===== src/rtl/imem_fetch_ctrl.sv =====
// ---------------------------------------------------------------------------
// imem_fetch_ctrl
// Instruction fetch sequencer for a combinational instruction memory.
// Keeps a byte PC and a 2-entry {pc, word} FIFO whose head drives the
// registered decode interface. Redirects flush the FIFO and restart fetch.
// Optional macro IMEM_FETCH_BOUND_CHECK_EN: out-of-range fetches stop the
// sequencer in a sticky FAULT state instead of wrapping the word index.
// Revision: 1.0
// ---------------------------------------------------------------------------
`default_nettype none

module imem_fetch_ctrl #(
  parameter int          IMEM_WORDS = 32,
  parameter logic [31:0] RESET_PC   = 32'h0000_0000
) (
  input  logic        clk,
  input  logic        rst_n,
  output logic [31:0] imem_addr,
  input  logic [31:0] imem_rdata,
  input  logic        redirect_valid,
  input  logic [31:0] redirect_pc,
  output logic        instr_valid,
  input  logic        instr_ready,
  output logic [31:0] instr_data,
  output logic [31:0] instr_pc,
  output logic        fetch_fault
);

  localparam logic [31:0] WORDS_U  = 32'(IMEM_WORDS);
  localparam logic [0:0]  ST_FETCH = 1'b0;
  localparam logic [0:0]  ST_FAULT = 1'b1;

  logic [0:0]  state;
  logic [0:0]  state_nxt;
  logic [31:0] pc;
  logic [1:0]  count;
  logic [31:0] tail_pc;
  logic [31:0] tail_data;
  logic        pop;
  logic        want_push;
  logic        push;
  logic        push_allowed;
  logic        out_of_range;

  // Byte-offset bits of a redirect target are architecturally ignored.
  logic unused_redirect_lsbs;
  assign unused_redirect_lsbs = ^redirect_pc[1:0];

  assign instr_valid = (count != 2'd0);
  assign pop         = instr_valid && instr_ready;

  // A fetch is attempted whenever a FIFO slot is (or becomes) free this cycle.
  assign want_push = push_allowed && !redirect_valid &&
                     ((count != 2'd2) || pop);

`ifdef IMEM_FETCH_BOUND_CHECK_EN
  assign imem_addr    = {2'b00, pc[31:2]};
  assign out_of_range = ({2'b00, pc[31:2]} >= WORDS_U);
`else
  assign imem_addr    = {2'b00, pc[31:2]} % WORDS_U;
  assign out_of_range = 1'b0;
`endif

  assign push = want_push && !out_of_range;

  // State register.
  always_ff @(posedge clk or negedge rst_n) begin
    if (!rst_n) begin
      state <= ST_FETCH;
    end else begin
      state <= state_nxt;
    end
  end

  // Next state: a redirect always resumes fetching; a blocked fetch faults.
  always_comb begin
    state_nxt = state;
    if (redirect_valid) begin
      state_nxt = ST_FETCH;
    end else if (want_push && out_of_range) begin
      state_nxt = ST_FAULT;
    end
  end

  // State-decoded outputs: fault is sticky exactly while in FAULT.
  always_comb begin
    push_allowed = (state != ST_FAULT);
`ifdef IMEM_FETCH_BOUND_CHECK_EN
    fetch_fault  = (state == ST_FAULT);
`else
    fetch_fault  = 1'b0;
`endif
  end

  // PC and FIFO update; the head entry is the registered decode output.
  always_ff @(posedge clk or negedge rst_n) begin
    if (!rst_n) begin
      pc         <= RESET_PC;
      count      <= 2'd0;
      instr_pc   <= 32'd0;
      instr_data <= 32'd0;
      tail_pc    <= 32'd0;
      tail_data  <= 32'd0;
    end else if (redirect_valid) begin
      pc    <= {redirect_pc[31:2], 2'b00};
      count <= 2'd0;
    end else begin
      if (push) begin
        pc <= pc + 32'd4;
      end
      case ({push, pop})
        2'b10: begin
          if (count == 2'd0) begin
            instr_pc   <= pc;
            instr_data <= imem_rdata;
            count      <= 2'd1;
          end else begin
            tail_pc    <= pc;
            tail_data  <= imem_rdata;
            count      <= 2'd2;
          end
        end
        2'b01: begin
          if (count == 2'd2) begin
            instr_pc   <= tail_pc;
            instr_data <= tail_data;
          end
          count <= count - 2'd1;
        end
        2'b11: begin
          if (count == 2'd2) begin
            instr_pc   <= tail_pc;
            instr_data <= tail_data;
            tail_pc    <= pc;
            tail_data  <= imem_rdata;
          end else begin
            instr_pc   <= pc;
            instr_data <= imem_rdata;
          end
        end
        default: begin
        end
      endcase
    end
  end

endmodule

`default_nettype wire


===== config.mk =====
export PLATFORM = asap7
export DESIGN_NAME = imem_fetch_ctrl
export DESIGN_NICKNAME = d
export VERILOG_FILES = /design/src/rtl/imem_fetch_ctrl.sv
export SDC_FILE = /design/constraint.sdc
export NUM_CORES = 1
export LEC_CHECK = 0
export BUFFER_PORTS_ARGS = -buffer_cell BUFx2_ASAP7_75t_R
export CORE_AREA = 2 2 19.8 20
export CORNER = WC
export CTS_CLUSTER_DIAMETER = 20
export DETAILED_ROUTE_END_ITERATION = 10
export DIE_AREA = 0 0 21.8 22
export GPL_TIMING_DRIVEN = 0
export PLACE_DENSITY_LB_ADDON = 0.15
export SLEW_MARGIN = 20
export SYNTH_ARGS = -nofsm -noshare
export SYNTH_HDL_FRONTEND = slang
export SYNTH_SLANG_ARGS = --single-unit

===== constraint.sdc =====
# times in ps, capacitances in fF
create_clock -name clk -period 700 [get_ports clk]
set_input_delay 35 -clock clk [delete_from_list [all_inputs] [get_ports clk]]
set_output_delay 35 -clock clk [all_outputs]
set_load 1 [all_outputs]

**After elaboration in Yosys (flattened, before gate mapping)**

Cells that the tools add are included.

- Output and inout port bits: 98
- Bits in registers: 163
- Bits of input ports: 68
- Word-level logic and storage cells: 53

- Add/sub/neg operators: 2
- Reductions and logical operators: 13
- Equal/unequal tests: 9
- Bitwise gates (word level): 2
- Mux-type cells: 20

Operators with widths:

| operator | count |
|---|---|
| $mux W32 | 12 |
| $pmux W32 S3 | 2 |
| $pmux W32 S2 | 2 |
| $add A32 B3 Y32 const B | 1 |
| $ne A2 B2 Y1 const B | 5 |
| $reduce_and A4 Y1 | 2 |
| $eq A2 B2 Y1 const B | 3 |
| $reduce_bool A2 Y1 | 3 |
| $reduce_bool A3 Y1 | 2 |
| $mux W2 | 2 |
| $pmux W2 S2 | 1 |
| $logic_and A1 B1 Y1 | 3 |
| $eq A2 B1 Y1 const B | 1 |
| $logic_not A2 Y1 | 1 |
| $not A1 Y1 | 2 |
| $sub A2 B1 Y2 const B | 1 |
| $logic_not A1 Y1 | 1 |
| $logic_or A1 B1 Y1 | 1 |
| $mux W1 | 1 |

**Logic depth before layout (Yosys ltp)**

Gate-level depths: netlist of run 1.

- Depth in word-level cells: 7
- Mapped depth: 8
- Gate-level depth less buffers: 5

**Worst setup path after synthesis of run 1**

OpenSTA, ideal clock, no wires.

- Path kind: register to register
- Start: register pc[3]
- End: register pc[31]
- Setup time: 10.6 ps
- Required time: 689.4 ps
- Path buffers: 2
- Stages on the path, launching flop included: 8
- Period minus slack after synthesis: 503.1 ps
- Arrival time: 492.6 ps
- Path slack: 196.9 ps
- Path through: DFFASRHQNx1 -> OR4x2 -> OR3x1 -> OR2x2 -> BUFx6f -> OR5x1 -> OA211x2 -> BUFx6f

- Word-level cells in the longest chain between the ends: 3

Ends and longest elaborated chain:

| item | RTL line | text |
|---|---|---|
| start, declared | 35 | `logic [31:0] pc;` |
| start signal, assigned | 105 | `pc <= {redirect_pc[31:2], 2'b00};` |
| start signal, assigned | 109 | `pc <= pc + 32'd4;` |
| $add A32 B3 Y32 | 109 |  |
| $mux W32 | 108 | `if (push) begin` |
| $mux W32 | 104 | `end else if (redirect_valid) begin` |

Every way passes these cells. The select of a mux whose other input is x is not followed.
A chain may end at the register's enable or synchronous reset.

**Final worst setup path of run 1**

Same ends and word-level chain as after synthesis.

==> out/metrics.cfg, run 1 <==
[outcome]
outcome=finished clean

[layout]
fin_area_um2=162.9
drive_above_1_share_pct=46.39
final_util_pct=51.63
nFillCells=1782
layout.nets=1426
areaGrowthSynthToFinish_pct=31.45
n_antenna_cell=0

[cts]
cts_buffers=17
cts.path.max_buffers=2
cts_tree=done
cts_root_buffer=BUFx4
htree_levels=4
clock-sinks=156
insertion_delay_ps=130
path_clk_slew_ps=27

[routing]
vias_per_cell=6.377
drtIter0Drc=199
top_layer_used=M5
drt-total-wl_mm=3.122
drt-pass1-iter-count=4
m3_length_mm=1.527
drt-m2-wl_mm=1.271
m4_wirelength_um=238
num_vias=9585
final_antenna_net_count=0
wire_per_inst_um=2.077
drc_errors=0

[global_routing]
grt_pass1_wl_mm=4.818
grt_pass1_vias=8855
grt_max_degree=57
grt_use_total_pct=7.814
gr-total-overflow=0

[setup_path]
critPathCaptureType=flop
startpoint_type=flop
critPathKind=flop to flop
crit_required_ps=819
crit_fanout=8
r2r_cells=7
worst_ep_arrival_time_ps=668
r2r_setup_slack_ps=151
r2r_end=pc[31]$_DFFE_PN0P_
worstReg2RegStart=pc[3]$_DFFE_PN0P_

[logic_synthesis]
ys.flop_type=DFFASRHQNx1
seq_area_frac_synth_pct=47.71
syn_avg_cell_area_um2=0.1431
synthesis.area_um2=124.0
ys_types=32
ys_seq_elements=156
yosysWarnings=1
ys_async_sr_fraction_pct=100.0
syn_inst=866

[power]
net-switching-power_uw=191.7
p_leak_nw=1640
seq_power_share_pct=42.7
clockPowerShare_pct=29.7
switching_share_pct=30.64
ir_drop_uv=1366
p_per_area_nw_per_um2=3838
power_frac_comb_pct=27.7
intPower_uw=432.2

[floorplanning]
io_pins=166
die_height_um=22
dieArea_um2=479.6
start_util_pct=39.27
die_x_um=21.80
rows=66
coreArea_um2=315.6

[sta]
worst_pin_slew_ps=132.6
period_share_pct=78.40
clock_skew_ps=10.27
relSlewSlack_pct=58.55
drv_slew=0
hold_viol_final=0
min_period_ps=548.8
grt_setup_unrepaired=false
setup_viol=0
setup_tns_ps=0
max_freq_mhz=1822

[hold_path]
min_to=pc[31]$_DFFE_PN0P_
min_from=redirect_pc[31]
min_path_type=input pin to flop
hold_path_depth=5

[place]
post_dp_cell_area_um2=146.5
hpwlAfterDp_mm=2.291
port_buffers=132
gp_congestion=0.5461

[job]
max_cap_violations=0

## registers in the layout (all words and copies together) (netlist names)
name        cells
instr_pc       30
tail_pc        30
pc             30
count           2
instr_data     32
tail_data      32
## worst max-delay path by stage
stage / from / end / slack [ps] / cells past startpoint
3_3_place_gp: rst_n / instr_data[5]$_DFFE_PN0P_ / 148 / 1
2_1_floorplan: pc[3]$_DFFE_PN0P_ / pc[31]$_DFFE_PN0P_ / 197 / 7
5_1_grt: pc[3]$_DFFE_PN0P_ / pc[31]$_DFFE_PN0P_ / 144 / 7
6_report: pc[3]$_DFFE_PN0P_ / pc[31]$_DFFE_PN0P_ / 151 / 7
4_1_cts: pc[3]$_DFFE_PN0P_ / pc[31]$_DFFE_PN0P_ / 157 / 7
3_5_place_dp: pc[3]$_DFFE_PN0P_ / pc[31]$_DFFE_PN0P_ / 166 / 7
## final cells by class
type | instances | area [um^2] | share of cell area [%]
multi-input combinational | 494 | 52.08 | 31.96
inverter | 109 | 4.768 | 2.926
tap | 132 | 3.849 | 2.362
tie | 186 | 8.136 | 4.993
sequential | 156 | 59.14 | 36.29
buffer | 105 | 7.888 | 4.841
clock buffer | 21 | 4.097 | 2.514
clock inverter | 11 | 1.021 | 0.6263
timing repair buffer | 289 | 21.97 | 13.48
## cells by family after synthesis
kind of cell	after synthesis	synth area share [%]
AO/OA/AOI/OAI	310	27.79
other	2	0.07057
buffers and inverters	214	10.21
XOR/XNOR	8	1.035
AND/OR/NAND/NOR	176	13.19
flip-flops	156	47.71
## metrics by stage
step / worst slack, ps / hold slack, ps / std cells / power, mW
2_1_floorplan: 196.9 / 6.752 / 1050 / 0.3829
3_3_place_gp: 147.9 / 66.51 / 1314 / 0.4303
3_5_place_dp: 165.9 / 58.35 / 1316 / 0.4318
4_1_cts: 157.5 / 0.1772 / 1494 / 0.6294
5_1_grt: 143.9 / 1.132 / 1503 / 0.6493
6_report: 151.2 / 7.808 / 1503 / 0.6255
## metal layers
metal	GRT usage (%)	vias to the layer above
M7	0	-
M6	0	0
M5	1.614	0
M4	2.493	94
M3	16.03	447
M2	17.82	5352
M1	-	3692
## timing repair
item	4_1_cts	5_1_grt
hold buffers	146	9
setup buffers	0	0
hold endpoints to repair	160	9
## synthesized netlist by cell type, types with 9 or more instances
master	n	area, um^2
DFFASRHQNx1	156	59.14
AO21x1	117	10.24
INVx1	109	4.768
BUFx2	101	7.363
AND2x2	67	5.861
OA211x2	67	7.815
OA21x2	48	4.899
NAND2x1	46	4.024
AOI211x1	33	5.774
AOI21x1	25	2.916
OR4x1	17	1.735
OR3x1	11	0.9623
OAI21x1	10	1.166
OR2x2	9	0.7873
## cell usage in the layout, fill, tap and decap left out, types with 33 or more instances in the layout
cell type,n
TIEHIx1,156
INVx1,109
NAND2x1,46
BUFx2,386
AO21x1,117
OA211x2,67
AOI211x1,33
OA21x2,48
AND2x2,67
DFFASRHQNx1,156
## power groups by stage
stage / Clock [mW] / Combinational [mW] / Sequential, mW
detailed placement: 0 / 0.161 / 0.271
global placement: 0 / 0.159 / 0.271
finish: 0.186 / 0.173 / 0.267
CTS: 0.189 / 0.174 / 0.267
global route: 0.196 / 0.185 / 0.269
floorplan: 0 / 0.117 / 0.266
## critical path: stages, from the launching register on
cell and delay (ps):
DFFASRHQNx1 131, OR4x2 103, OR3x1 69, OR2x2 46, BUFx6f 31, OR5x1 68
OA211x2 60, BUFx6f 27
Power figures use the tool's default switching activity.
==> inputs of run 2 (changes only) <==
- clock period: 700 -> 450 ps (I/O delays scaled with it)
==> run 2 against run 1 <==
Effect of this change:
- clock-buffer cell count increased by 1
- flip-flop and latch count unchanged
- worst hold slack got worse by 2.3 ps
- register-to-register slack worse by 180 ps
- global-route usage increased by 0.57 points
- the flow now finishes with violations (setup timing)
- core utilization up 1.9 points
- worst setup slack got worse by 180 ps
- non-clock buffer count up 71
- sequential share of layout area shrank 1.3 points
- critical endpoint is now pc[24]$_DFFE_PN0P_
- critical path depth did not move
- highest routed layer unchanged
- cell count up 4.7%
- clock power increased by 44%
==> out/metrics.cfg, run 2 (synthesis results as in run 1) <==
[floorplanning]
die_height_um=22  ; unchanged
start_util_pct=39.27  ; unchanged
coreArea_um2=315.6  ; unchanged
io_pins=166  ; unchanged
die_x_um=21.80  ; unchanged
rows=66  ; unchanged
dieArea_um2=479.6  ; unchanged

[routing]
drt-pass1-iter-count=4  ; unchanged
m4_wirelength_um=281  ; +18%
drt-total-wl_mm=3.369  ; +7.9%
drt-m2-wl_mm=1.321  ; +3.9%
top_layer_used=M5
drc_errors=0  ; unchanged
vias_per_cell=6.393  ; +0.25%
num_vias=10063  ; +5.0%
final_antenna_net_count=0  ; unchanged
drtIter0Drc=177  ; -11%
m3_length_mm=1.647  ; +7.9%
wire_per_inst_um=2.140  ; +3.0%

[sta]
hold_slack_ps=5.541  ; -2.267 ps
setup_tns_ps=-201.2  ; -201.2 ps
setup_slack_ps=-26.16  ; -177.4 ps
relSlewSlack_pct=56.89  ; -1.7 points
period_share_pct=105.8  ; +27 points
hold_viol_final=0  ; unchanged
max_freq_mhz=2100  ; +15%
worst_pin_slew_ps=137.9  ; +5.311 ps
grt_setup_unrepaired=true
clock_skew_ps=9.343  ; -0.9292 ps
min_period_ps=476.2  ; -72.64 ps
drv_slew=0  ; unchanged
setup_viol=14  ; +14

[layout]
nFillCells=1801  ; +1.1%
largestRegisters=instr_data x32, tail_data x32
multi_input_area_um2=52.44  ; +0.70%
final_util_pct=53.48  ; +1.9 points
instances_no_fill=1574  ; +4.7%
register_area_um2=59.14  ; unchanged
layout.nets=1497  ; +5.0%
fin_area_um2=168.8  ; +3.6%
final_common_cell=BUFx2
drive_above_1_share_pct=49.31  ; +2.9 points
mostFrequentLayoutCells=BUFx2 (439), DFFASRHQNx1 (156), TIEHIx1 (156)
n_antenna_cell=0  ; unchanged
areaGrowthSynthToFinish_pct=36.17

[place]
pre_cts_slack_ps=-81.92  ; -247.8 ps
post_dp_cell_area_um2=146.9  ; +0.30%
placed_cells=1317  ; +0.076%
port_buffers=132  ; unchanged
hpwlAfterDp_mm=2.382  ; +4.0%
gp_congestion=0.5601  ; +2.6%

[power]
ir_drop_uv=2135  ; +56%
net-switching-power_uw=295.7  ; +54%
power_frac_comb_pct=29.4  ; +1.7 points
seq_power_share_pct=42.7  ; about the same
intPower_uw=664.6  ; +54%
p_per_area_nw_per_um2=5700  ; +48%
clockPowerShare_pct=27.9  ; -1.8 points
switching_share_pct=30.73  ; +0.089 points
power_uw=962.0  ; +54%
p_leak_nw=1743  ; +6.2%

[hold_path]
min_path_type=input pin to flop
hold_path_depth=5  ; unchanged

[global_routing]
grt_pass1_wl_mm=5.135  ; +6.6%
grt_use_total_pct=8.388  ; +0.57 points
grt_pass1_vias=9299  ; +5.0%
gr-total-overflow=0  ; unchanged
grt_max_degree=59  ; +3.5%

[cts]
cts_buffers=17  ; unchanged
path_clk_slew_ps=24  ; -3 ps
cts_root_buffer=BUFx4
cts_tree=done
insertion_delay_ps=129  ; about the same
htree_levels=4  ; unchanged
clock-sinks=156  ; unchanged
cts.path.max_buffers=2  ; unchanged

[setup_path]
startpoint_type=flop
worst_ep_arrival_time_ps=592  ; -76 ps
r2r_cells=7  ; unchanged
crit_fanout=4  ; -4
crit_required_ps=566  ; -253 ps
critPathKind=flop to flop
critPathCaptureType=flop

[outcome]
outcome=finished with violations
violations=setup timing

[job]
max_cap_violations=0  ; unchanged

run 2: cell count changes in the layout (fill, tap and decap cells not counted), sizes merged:
cell and change:
BUF +72, INV -1
run 2: final cells by class:
class / instances / share of cell area [%]
Tap cell: 132 / 2.280
Buffer: 102 / 4.630
Sequential cell: 156 / 35.03
Tie cell: 186 / 4.820
Timing Repair Buffer: 363 / 16.58
Multi-Input combinational cell: 494 / 31.07
Inverter: 109 / 2.833
Clock inverter: 10 / 0.4837
Clock buffer: 22 / 2.272
run 2: power groups by stage:
| stage | Clock [mW] | Sequential, mW | Combinational (mW) |
|---|---|---|---|
| after detailed placement | 0 | 0.420 | 0.252 |
| final | 0.268 | 0.411 | 0.283 |
| after global routing | 0.284 | 0.415 | 0.301 |
| after floorplan | 0 | 0.414 | 0.181 |
| after CTS | 0.273 | 0.411 | 0.283 |
| after global placement | 0 | 0.420 | 0.247 |
run 2: layer usage:
metal / global-route usage (%) / vias to the layer above
M1: - / 3832
M2: 18.78 / 5534
M3: 17.18 / 575
M4: 2.638 / 122
M5: 2.207 / 0
M6: 0 / 0
M7: 0 / -
run 2: timing repair:
item | 4_1_cts | 5_1_grt
hold buffers | 167 | 12
setup endpoints to repair | 100 | 107
setup buffers | 38 | 11
pin swaps | 13 | 15
cloned | 0 | 0
hold endpoints to repair | 251 | 11
gates resized for setup | 17 | 11
run 2: critical path: stages, from the launching register on:
cell,delay (ps)
DFFASRHQNx1,104
BUFx3,41
OR4x1,50
OR4x1,63
BUFx6f,33
OR4x1,62
OA211x2,51
AO222x2,60
run 2: worst paths after layout:
check,start,to,slack [ps]
worst max-delay path,pc[9]$_DFFE_PN0P_,pc[24]$_DFFE_PN0P_,-26
worst min-delay path,instr_ready,count[0]$_DFFE_PN0P_,6
worst max register to register,pc[9]$_DFFE_PN0P_,pc[24]$_DFFE_PN0P_,-26
worst min register to register,tail_pc[22]$_DFFE_PN0P_,tail_pc[22]$_DFFE_PN0P_,82
max in group asynchronous,rst_n,instr_pc[23]$_DFFE_PN0P_,269
min in group asynchronous,rst_n,instr_data[25]$_DFFE_PN0P_,9
==> inputs of run 3 (changes only) <==
- CTS_BUF_LIST: unset -> BUFx8_ASAP7_75t_R
==> run 3 against run 2 <==
Effect of this change:
- the run still ends with setup timing unresolved
- die area is the same
- cell count shrank 6.0%
- global-route usage shrank 0.14 points
- critical endpoint unchanged
==> out/metrics.cfg, run 3 (synthesis results as in run 1) <==
[sta]
setup_slack_ps=-24.72  ; +1.440 ps
worst_pin_slew_ps=140.2  ; +2.238 ps
clock_skew_ps=6.852  ; -2.491 ps
period_share_pct=105.5  ; -0.32 points
setup_viol=11  ; -3
hold_viol_final=0  ; unchanged
relSlewSlack_pct=56.19  ; -0.70 points
drv_slew=0  ; unchanged
min_period_ps=474.7  ; -1.440 ps
grt_setup_unrepaired=true
max_freq_mhz=2106  ; +0.30%

[outcome]
violations=setup timing
outcome=finished with violations

[layout]
n_antenna_cell=0  ; unchanged
nFillCells=1803  ; +0.11%
final_util_pct=51.12  ; -2.4 points
areaGrowthSynthToFinish_pct=30.17
final_common_cell=BUFx2
instances_no_fill=1480  ; -6.0%
layout.nets=1403  ; -6.3%
largestRegisters=instr_data x32, tail_data x32
drive_above_1_share_pct=45.33  ; -4.0 points
mostFrequentLayoutCells=BUFx2 (344), DFFASRHQNx1 (156), TIEHIx1 (156)

[cts]
htree_levels=4  ; unchanged
cts_root_buffer=BUFx8
cts_tree=done
cts_buffers=17  ; unchanged
cts.path.max_buffers=2  ; unchanged
insertion_delay_ps=94  ; -34 ps
clock-sinks=156  ; unchanged
path_clk_slew_ps=27  ; +3 ps

[routing]
drt-total-wl_mm=3.297  ; -2.1%
m3_length_mm=1.590  ; -3.5%
drc_errors=0  ; unchanged
final_antenna_net_count=0  ; unchanged
num_vias=9626  ; -4.3%
vias_per_cell=6.504  ; +1.7%
wire_per_inst_um=2.228  ; +4.1%
m4_wirelength_um=273  ; -2.8%
drt-m2-wl_mm=1.318  ; -0.23%
drtIter0Drc=231  ; +31%
drt-pass1-iter-count=4  ; unchanged

[power]
intPower_uw=629.0  ; -5.4%
ir_drop_uv=1995  ; -6.6%
p_leak_nw=1629  ; -6.5%
net-switching-power_uw=287.7  ; -2.7%
seq_power_share_pct=44.7  ; +2.0 points
power_frac_comb_pct=29.7  ; +0.3 points
clockPowerShare_pct=25.5  ; -2.4 points
power_uw=918.3  ; -4.5%
p_per_area_nw_per_um2=5691  ; -0.15%
switching_share_pct=31.33  ; +0.60 points

[hold_path]
min_path_type=input pin to flop

[setup_path]
worst-path-buf-inv=2  ; unchanged
critPathCaptureType=flop
cp_common_cell=OR4x1
cp_cell_sequence=BUFx3 -> OR4x1 -> OR4x1 -> BUFx6f -> OR4x1 -> OA211x2 -> AO222x2
startpoint_type=flop
crit_family=simple AND/OR/NAND/NOR gates
slowest_stage=DFFASRHQNx1
crit_fanout=6  ; +2
crit_path_max_incr_delay_ps=102  ; about the same
critPathKind=flop to flop
crit_required_ps=534  ; -32 ps
worst_ep_arrival_time_ps=559  ; -33 ps

[global_routing]
gr-total-overflow=0  ; unchanged
grt_max_degree=59  ; unchanged
grt_pass1_wl_mm=5.031  ; -2.0%
grt_pass1_vias=8940  ; -3.9%
grt_use_total_pct=8.253  ; -0.14 points

[floorplanning]
coreArea_um2=315.6  ; unchanged
io_pins=166  ; unchanged
die_height_um=22  ; unchanged
dieArea_um2=479.6  ; unchanged
start_util_pct=39.27  ; unchanged
die_x_um=21.80  ; unchanged
rows=66  ; unchanged

[place]
port_buffers=132  ; unchanged
gp_congestion=0.5601  ; unchanged
hpwlAfterDp_mm=2.382  ; unchanged
placed_cells=1317  ; unchanged

[job]
max_cap_violations=0  ; unchanged

## run 3: cell count changes in the layout (fill, tap and decap cells not counted), moves of 2 or more
cell / delta
BUFx8: +17
BUFx2: -95
BUFx10: -16
BUFx6f: +2
INVx1: +4
BUFx3: -5
## run 3: metrics by stage
step | hold slack [ps] | setup TNS [ps] | instance area (um^2) | setup WS, ps
after floorplan | -5.748 | -220.5 | 132.0 | -50.59
after global placement | 55.28 | -13163 | 145.5 | -82.00
after detailed placement | 20.19 | -2530 | 146.9 | -81.92
after CTS | 0.5941 | -144.9 | 160.2 | -23.62
after global routing | 0.6511 | -466.1 | 161.4 | -32.55
final | 5.871 | -166.3 | 161.4 | -24.72
## run 3: area by class of cell
type / count / area (um^2) / share of cell area (%)
repair buffers: 267 / 20.86 / 12.93
multi-input cells: 494 / 52.30 / 32.41
inverters: 109 / 4.782 / 2.964
clock inverters: 14 / 0.9914 / 0.6144
plain buffers: 104 / 8.150 / 5.051
well taps: 132 / 3.849 / 2.385
tie cells: 186 / 8.136 / 5.042
flip-flops and latches: 156 / 59.14 / 36.65
clock buffers: 18 / 3.149 / 1.952
## run 3: worst register-to-register path, stage delays in order (launching register included)
cell and delay [ps]:
DFFASRHQNx1 102, BUFx3 40, OR4x1 51, OR4x1 63
BUFx6f 36, OR4x1 63, OA211x2 52, AO222x2 61
## run 3: per-layer routing
metal  GRT usage (%)  vias up  part of all wire (%)
M5             2.165        0                   3.5
M7                 0        -                     0
M3             16.73      532                    48
M4             2.702      118                   8.3
M1                 -     3645                     -
M6                 0        0                     0
M2             18.60     5331                    40
## run 3: path summary, 6_finish.rpt
path	cells past startpoint	endpoint	from	slack (ps)
max in group asynchronous	7	instr_pc[23]$_DFFE_PN0P_	rst_n	266
min in group asynchronous	5	instr_data[25]$_DFFE_PN0P_	rst_n	20
hold reg to reg	1	tail_pc[22]$_DFFE_PN0P_	tail_pc[22]$_DFFE_PN0P_	82
setup / recovery	7	pc[24]$_DFFE_PN0P_	pc[9]$_DFFE_PN0P_	-25
hold / removal	4	pc[20]$_DFFE_PN0P_	redirect_pc[20]	6
setup reg to reg	7	pc[24]$_DFFE_PN0P_	pc[9]$_DFFE_PN0P_	-25
## run 3: power by group through the flow
stage                     clock [mW]  combinational [mW]  sequential [mW]
after global placement             0               0.247            0.420
after detailed placement           0               0.252            0.420
after CTS                      0.240               0.273            0.411
final                          0.234               0.273            0.411
after floorplan                    0               0.181            0.414
after global routing           0.251               0.291            0.414
## run 3: timing repair
action / 4_1_cts / 5_1_grt
hold endpoints to repair: 151 / 3
setup endpoints to repair: 98 / 101
setup buffers: 37 / 8
pin swaps: 13 / 5
hold buffers: 85 / 3
resized for setup: 15 / 11
